$ cat config.mk
export PLATFORM = asap7
export DESIGN_NAME = stepper_controller_top
export DESIGN_NICKNAME = d
export VERILOG_FILES = /design/src/rtl/stepper_controller_top.sv
export SDC_FILE = /design/constraint.sdc
export NUM_CORES = 1
export LEC_CHECK = 0
export ABC_AREA = 1
export ABC_CLOCK_PERIOD_IN_PS = 350
export BUFFER_PORTS_ARGS = -buffer_cell BUFx3_ASAP7_75t_R
export CAP_MARGIN = 25
export CORE_AREA = 2.5 2.5 11.5 11.7
export CORNER = BC
export DETAILED_ROUTE_END_ITERATION = 12
export DIE_AREA = 0 0 14 14.2
export PLACE_DENSITY = 0.67
export SLEW_MARGIN = 20
export SYNTH_ARGS = -nofsm -noshare
export SYNTH_HDL_FRONTEND = slang
export SYNTH_SLANG_ARGS = --single-unit
export TNS_END_PERCENT = 50
$ cat constraint.sdc
# times in ps, capacitances in fF
create_clock -name clk -period 350 [get_ports clk]
set_clock_uncertainty 10 [all_clocks]
set_input_delay 87.5 -clock clk [delete_from_list [all_inputs] [get_ports clk]]
set_output_delay 87.5 -clock clk [all_outputs]
set_load 1 [all_outputs]
$ cat src/rtl/stepper_controller_top.sv
// -----------------------------------------------------------------------------
// stepper_controller_top
//
// Four-phase stepper motor controller for a ULN2003-style driver. Three level
// buttons (run/stop, direction, speed) are synchronized and debounced. The
// accepted levels control a step timer that advances an 8-state half-step
// phase index. Coil drive and status LEDs are all registered.
//
// Parameters:
//   DIV_SLOW  clock cycles per half-step when speed is slow
//   DIV_FAST  clock cycles per half-step when speed is fast (2 <= DIV_FAST < DIV_SLOW)
//   DEBOUNCE  cycles a synchronized button level must differ before acceptance (>= 1)
//
// Ports:
//   clk                    system clock
//   rst_n                  asynchronous active-low reset
//   btn_start_stop         1 = run, 0 = stop
//   btn_direction_control  0 = forward, 1 = reverse
//   btn_speed              0 = slow, 1 = fast
//   in1..in4               coil drive, active-high
//   led                    running indicator, active-low
//   led1                   direction indicator, active-low (lit = reverse)
//   led2                   speed indicator, active-low (lit = fast)
//   led3                   heartbeat, toggles on every step
// -----------------------------------------------------------------------------
module stepper_controller_top #(
    parameter int DIV_SLOW = 100000,
    parameter int DIV_FAST = 50000,
    parameter int DEBOUNCE = 16
) (
    input  logic clk,
    input  logic rst_n,
    input  logic btn_start_stop,
    input  logic btn_direction_control,
    input  logic btn_speed,
    output logic in1,
    output logic in2,
    output logic in3,
    output logic in4,
    output logic led,
    output logic led1,
    output logic led2,
    output logic led3
);

    // Debounce counter only needs to hold 0..DEBOUNCE-1: acceptance happens on
    // the increment that would bring it to DEBOUNCE.
    localparam int CW = (DEBOUNCE < 2) ? 1 : $clog2(DEBOUNCE);
    localparam int TW = $clog2(DIV_SLOW);

    localparam logic [CW-1:0] CNT_LAST  = CW'(DEBOUNCE - 1);
    localparam logic [TW-1:0] SLOW_LAST = TW'(DIV_SLOW - 1);
    localparam logic [TW-1:0] FAST_LAST = TW'(DIV_FAST - 1);

    // Bit 0 = run/stop, bit 1 = direction, bit 2 = speed
    logic [2:0] btn_raw;
    logic [2:0] accepted;

    assign btn_raw = {btn_speed, btn_direction_control, btn_start_stop};

    // -------------------------------------------------------------------------
    // Input conditioning: 2-FF synchronizer followed by a hold-count filter
    // -------------------------------------------------------------------------
    generate
        for (genvar gi = 0; gi < 3; gi++) begin : g_button
            logic          sync1_reg;
            logic          sync2_reg;
            logic          acc_reg;
            logic [CW-1:0] cnt_reg;

            always_ff @(posedge clk or negedge rst_n) begin
                if (!rst_n) begin
                    sync1_reg <= 1'b0;
                    sync2_reg <= 1'b0;
                    acc_reg   <= 1'b0;
                    cnt_reg   <= '0;
                end else begin
                    sync1_reg <= btn_raw[gi];
                    sync2_reg <= sync1_reg;
                    if (sync2_reg == acc_reg) begin
                        cnt_reg <= '0;
                    end else if (cnt_reg == CNT_LAST) begin
                        acc_reg <= sync2_reg;
                        cnt_reg <= '0;
                    end else begin
                        cnt_reg <= cnt_reg + CW'(1);
                    end
                end
            end

            assign accepted[gi] = acc_reg;
        end
    endgenerate

    logic run;
    logic dir;
    logic fast;

    assign run  = accepted[0];
    assign dir  = accepted[1];
    assign fast = accepted[2];

    // -------------------------------------------------------------------------
    // Step timer and phase index
    // -------------------------------------------------------------------------
    logic [TW-1:0] timer_reg;
    logic [TW-1:0] timer_next;
    logic [TW-1:0] div_last;
    logic [2:0]    phase_reg;
    logic [2:0]    phase_next;
    logic          step;

    always_comb begin
        div_last   = fast ? FAST_LAST : SLOW_LAST;
        // ">=" so a slow-to-fast switch past the fast terminal steps at once
        step       = run && (timer_reg >= div_last);
        timer_next = timer_reg + TW'(1);
        if (!run || step) begin
            timer_next = '0;
        end
        phase_next = phase_reg;
        if (step) begin
            phase_next = dir ? (phase_reg - 3'd1) : (phase_reg + 3'd1);
        end
    end

    // Half-step coil pattern {in1, in2, in3, in4}
    function automatic logic [3:0] coil_pattern(input logic [2:0] phase);
        logic [3:0] pattern;
        case (phase)
            3'd0:    pattern = 4'b1000;
            3'd1:    pattern = 4'b1100;
            3'd2:    pattern = 4'b0100;
            3'd3:    pattern = 4'b0110;
            3'd4:    pattern = 4'b0010;
            3'd5:    pattern = 4'b0011;
            3'd6:    pattern = 4'b0001;
            default: pattern = 4'b1001;
        endcase
        return pattern;
    endfunction

    // -------------------------------------------------------------------------
    // Registered outputs
    // -------------------------------------------------------------------------
    logic [3:0] coil_reg;
    logic       led_reg;
    logic       led1_reg;
    logic       led2_reg;
    logic       led3_reg;

    always_ff @(posedge clk or negedge rst_n) begin
        if (!rst_n) begin
            timer_reg <= '0;
            phase_reg <= 3'd0;
            coil_reg  <= 4'b0000;
            led_reg   <= 1'b1;
            led1_reg  <= 1'b1;
            led2_reg  <= 1'b1;
            led3_reg  <= 1'b1;
        end else begin
            timer_reg <= timer_next;
            phase_reg <= phase_next;
            // Coils follow the post-step phase so a step is visible the cycle
            // after the terminal count; stopping de-energizes them.
            coil_reg  <= run ? coil_pattern(phase_next) : 4'b0000;
            led_reg   <= ~run;
            led1_reg  <= ~dir;
            led2_reg  <= ~fast;
            if (step) begin
                led3_reg <= ~led3_reg;
            end
        end
    end

    assign {in1, in2, in3, in4} = coil_reg;
    assign led  = led_reg;
    assign led1 = led1_reg;
    assign led2 = led2_reg;
    assign led3 = led3_reg;

endmodule

==> flow_metrics.env <==
export IMPL_drt_pass1_iterations=4
export IMPL_post_cts_resized=0
export IMPL_dieArea_sq_um=198.8
export IMPL_critPathKind="reg -> reg"
export IMPL_max_vdd_ir_drop_uv=1691
export IMPL_via_count=2211
export IMPL_ys_seq_area_frac=0.4779
export IMPL_syn_instance_count=283
export IMPL_leakagePower_nw=20.49
export IMPL_synth_flop_cell="DFFASRHQNx1"
export IMPL_largest_reg_flops=17
export IMPL_dpl_hpwl_um=403.7
export IMPL_grt_first_pass_wirelength_um=915
export IMPL_place_congestion=0.4955
export IMPL_required_ps=370
export IMPL_crit_top_cell="NOR2x1"
export IMPL_place_inst=406
export IMPL_timing_hold_ws_ps=22.02
export IMPL_nets=353
export IMPL_post_cts_repair_setup_buffers=0
export IMPL_cp_cell_sequence="NOR2x1 > NAND2x2 > NOR2x1 > NAND2x1 > NOR2x1 > NAND2x1 > NOR2x1 > AND2x2 > NAND2x1 > OR2x2 > AND2x2"
export IMPL_fin_tns_setup_ps=0
export IMPL_num_antenna_cells=0
export IMPL_max_cap_violations=0
export IMPL_wl_um=507
export IMPL_start_util=0.4896
export IMPL_port_buffers=12
export IMPL_synth_area_leaders="DFFASRHQNx1, NAND2x1, NOR2x1, INVx1, AOI21x1"
export IMPL_rows=33
export IMPL_fmax_mhz=3678
export IMPL_grt_ovfl_total=0
export IMPL_die_h_um=14.20
export IMPL_grt_usage=0.03431
export IMPL_clockRootBuffer="BUFx2"
export IMPL_critPathBufInv=0
export IMPL_final_antenna_net_count=0
export IMPL_drcViolationCount=0
export IMPL_yosysMostFrequentCell="INVx1"
export IMPL_fin_crit_sh=0.7769
export IMPL_crit_arrival_ps=292
export IMPL_start_kind="register"
export IMPL_yosysTopAreaCell="DFFASRHQNx1"
export IMPL_h_tree_depth=2
export IMPL_numCtsBuffers=5
export IMPL_clockBufferDepth=2
export IMPL_synthTopCellsByCount="INVx1, DFFASRHQNx1, NAND2x1"
export IMPL_syn_avg_cell_area_sq_um=0.1373
export IMPL_final_cells=414
export IMPL_setup_viol=0
export IMPL_drive_gt1_frac=0.1466
export IMPL_synth_seq_cells=49
export IMPL_io_pins=13
export IMPL_rsz0062_at_grt="false"
export IMPL_path_max_fanout=7
export IMPL_wire_per_inst_um=1.225
export IMPL_slew_headroom=0.6165
export IMPL_cp_end_kind="register"
export IMPL_synth_top_area_share=0.4779
export IMPL_hold_viol=0
export IMPL_grt_pass1_vias=2146
export IMPL_report_final_slew_viol_count=0
export IMPL_clock_sinks=49
export IMPL_area_growth_pct=13.50
export IMPL_clkLatencyLatePin_ps=42
export IMPL_holdCritPathClass="reg -> reg"
export IMPL_crit_family="simple AND/OR/NAND/NOR gates"
export IMPL_powerDensity_mw_per_mm2=5775
export IMPL_tightest_slew_ps=122.7
export IMPL_fp_dieW_um=14
export IMPL_async_flop_share=1.000
export IMPL_grt_start_max_net_pins=50
export IMPL_synth_area_sq_um=38.87
export IMPL_cts_hold_buf=0
export IMPL_yosys_warnings=1
export IMPL_crit_path_max_incr_delay_ps=53
export IMPL_drtIter0Drc=30
export IMPL_viasPerCell=5.341
export IMPL_power_mw=0.2548
export IMPL_cts_tree="done"
export IMPL_slowest_stage="DFFASRHQNx1"
export IMPL_min_period_ps=271.9
export IMPL_clk_pin_slew_ps=34
export IMPL_status="finished clean"
export IMPL_synth_cell_types=23
export IMPL_core_sq_um=79.39
cell families (layout without fill, tap and decap cells):
kind of cell | count (synthesis) | in the layout | synth area share
flip-flops | 49 | 49 | 0.4779
buffers and inverters | 60 | 77 | 0.07989
adder cells (fa/ha/maj) | 1 | 1 | 0.005251
AND/OR/NAND/NOR | 123 | 123 | 0.2854
XOR/XNOR | 9 | 9 | 0.03713
other | 1 | 49 | 0.001125
AO/OA/AOI/OAI | 40 | 40 | 0.1133
routing by layer:
metal	wire, um	vias up	track usage
M2	222	1220	0.07640
M1	-	930	-
M6	0	0	0
M4	21	11	0.01074
M7	0	-	0
M3	248	50	0.06807
M5	15	0	0.01171
cells in the final DEF, fill, tap and decap left out, drive strengths merged:
| cell | count |
|---|---|
| NAND3 | 1 |
| FA | 1 |
| NOR2 | 32 |
| OAI21 | 14 |
| AND2 | 12 |
| BUF | 19 |
| NOR3 | 1 |
| AOI21 | 17 |
| NAND2 | 52 |
| TIEHI | 49 |
| AO21 | 9 |
| DFFASRHQN | 49 |
| AND3 | 22 |
| OR2 | 2 |
| INV | 58 |
| XNOR2 | 4 |
| XOR2 | 5 |
| AND4 | 1 |
stage by stage:
stage               area (sq um)  worst slack, ps  utilization
floorplan                  40.97            98.83            -
global placement           43.49            87.69       0.5478
detailed placement         43.49            85.21       0.5478
CTS                        44.12            78.14       0.5557
global route               44.12            66.24       0.5557
finish                     44.12            78.10       0.5557
worst reg2reg max path: cells and delay by family (launching register included):
family	cells	stage delay (ps)
AND/OR/NAND/NOR	11	196
flip-flops	1	53
path summary, 6_finish.rpt:
| kind | startpoint | endpoint | slack, ps | cells past startpoint |
|---|---|---|---|---|
| max | timer_reg[0] | timer_reg[15] | 78 | 11 |
| min | g_button[0].sync1_reg | g_button[0].sync2_reg | 22 | 1 |
| max reg2reg | timer_reg[0] | timer_reg[15] | 78 | 11 |
| min reg2reg | g_button[0].sync1_reg | g_button[0].sync2_reg | 22 | 1 |
| max in group asynchronous | rst_n | led2 | 227 | 1 |
| min in group asynchronous | rst_n | g_button[0].cnt_reg[0] | 43 | 1 |
power breakdown:
part           internal (mW)  switching [mW]  total (mW)
Clock                 0.0261          0.0729      0.0990
Sequential             0.133         0.00336       0.137
Combinational        0.00588          0.0132      0.0191
final cells by class:
cell class	instances	area [sq um]
inverters	55	2.479
clock inverters	3	0.2624
multi-input cells	173	17.15
tie cells	49	2.143
clock buffers	5	0.3645
repair buffers	14	1.225
well taps	66	1.925
flip-flops and latches	49	18.57
fillers	441	35.27
Power figures use the tool's default switching activity.
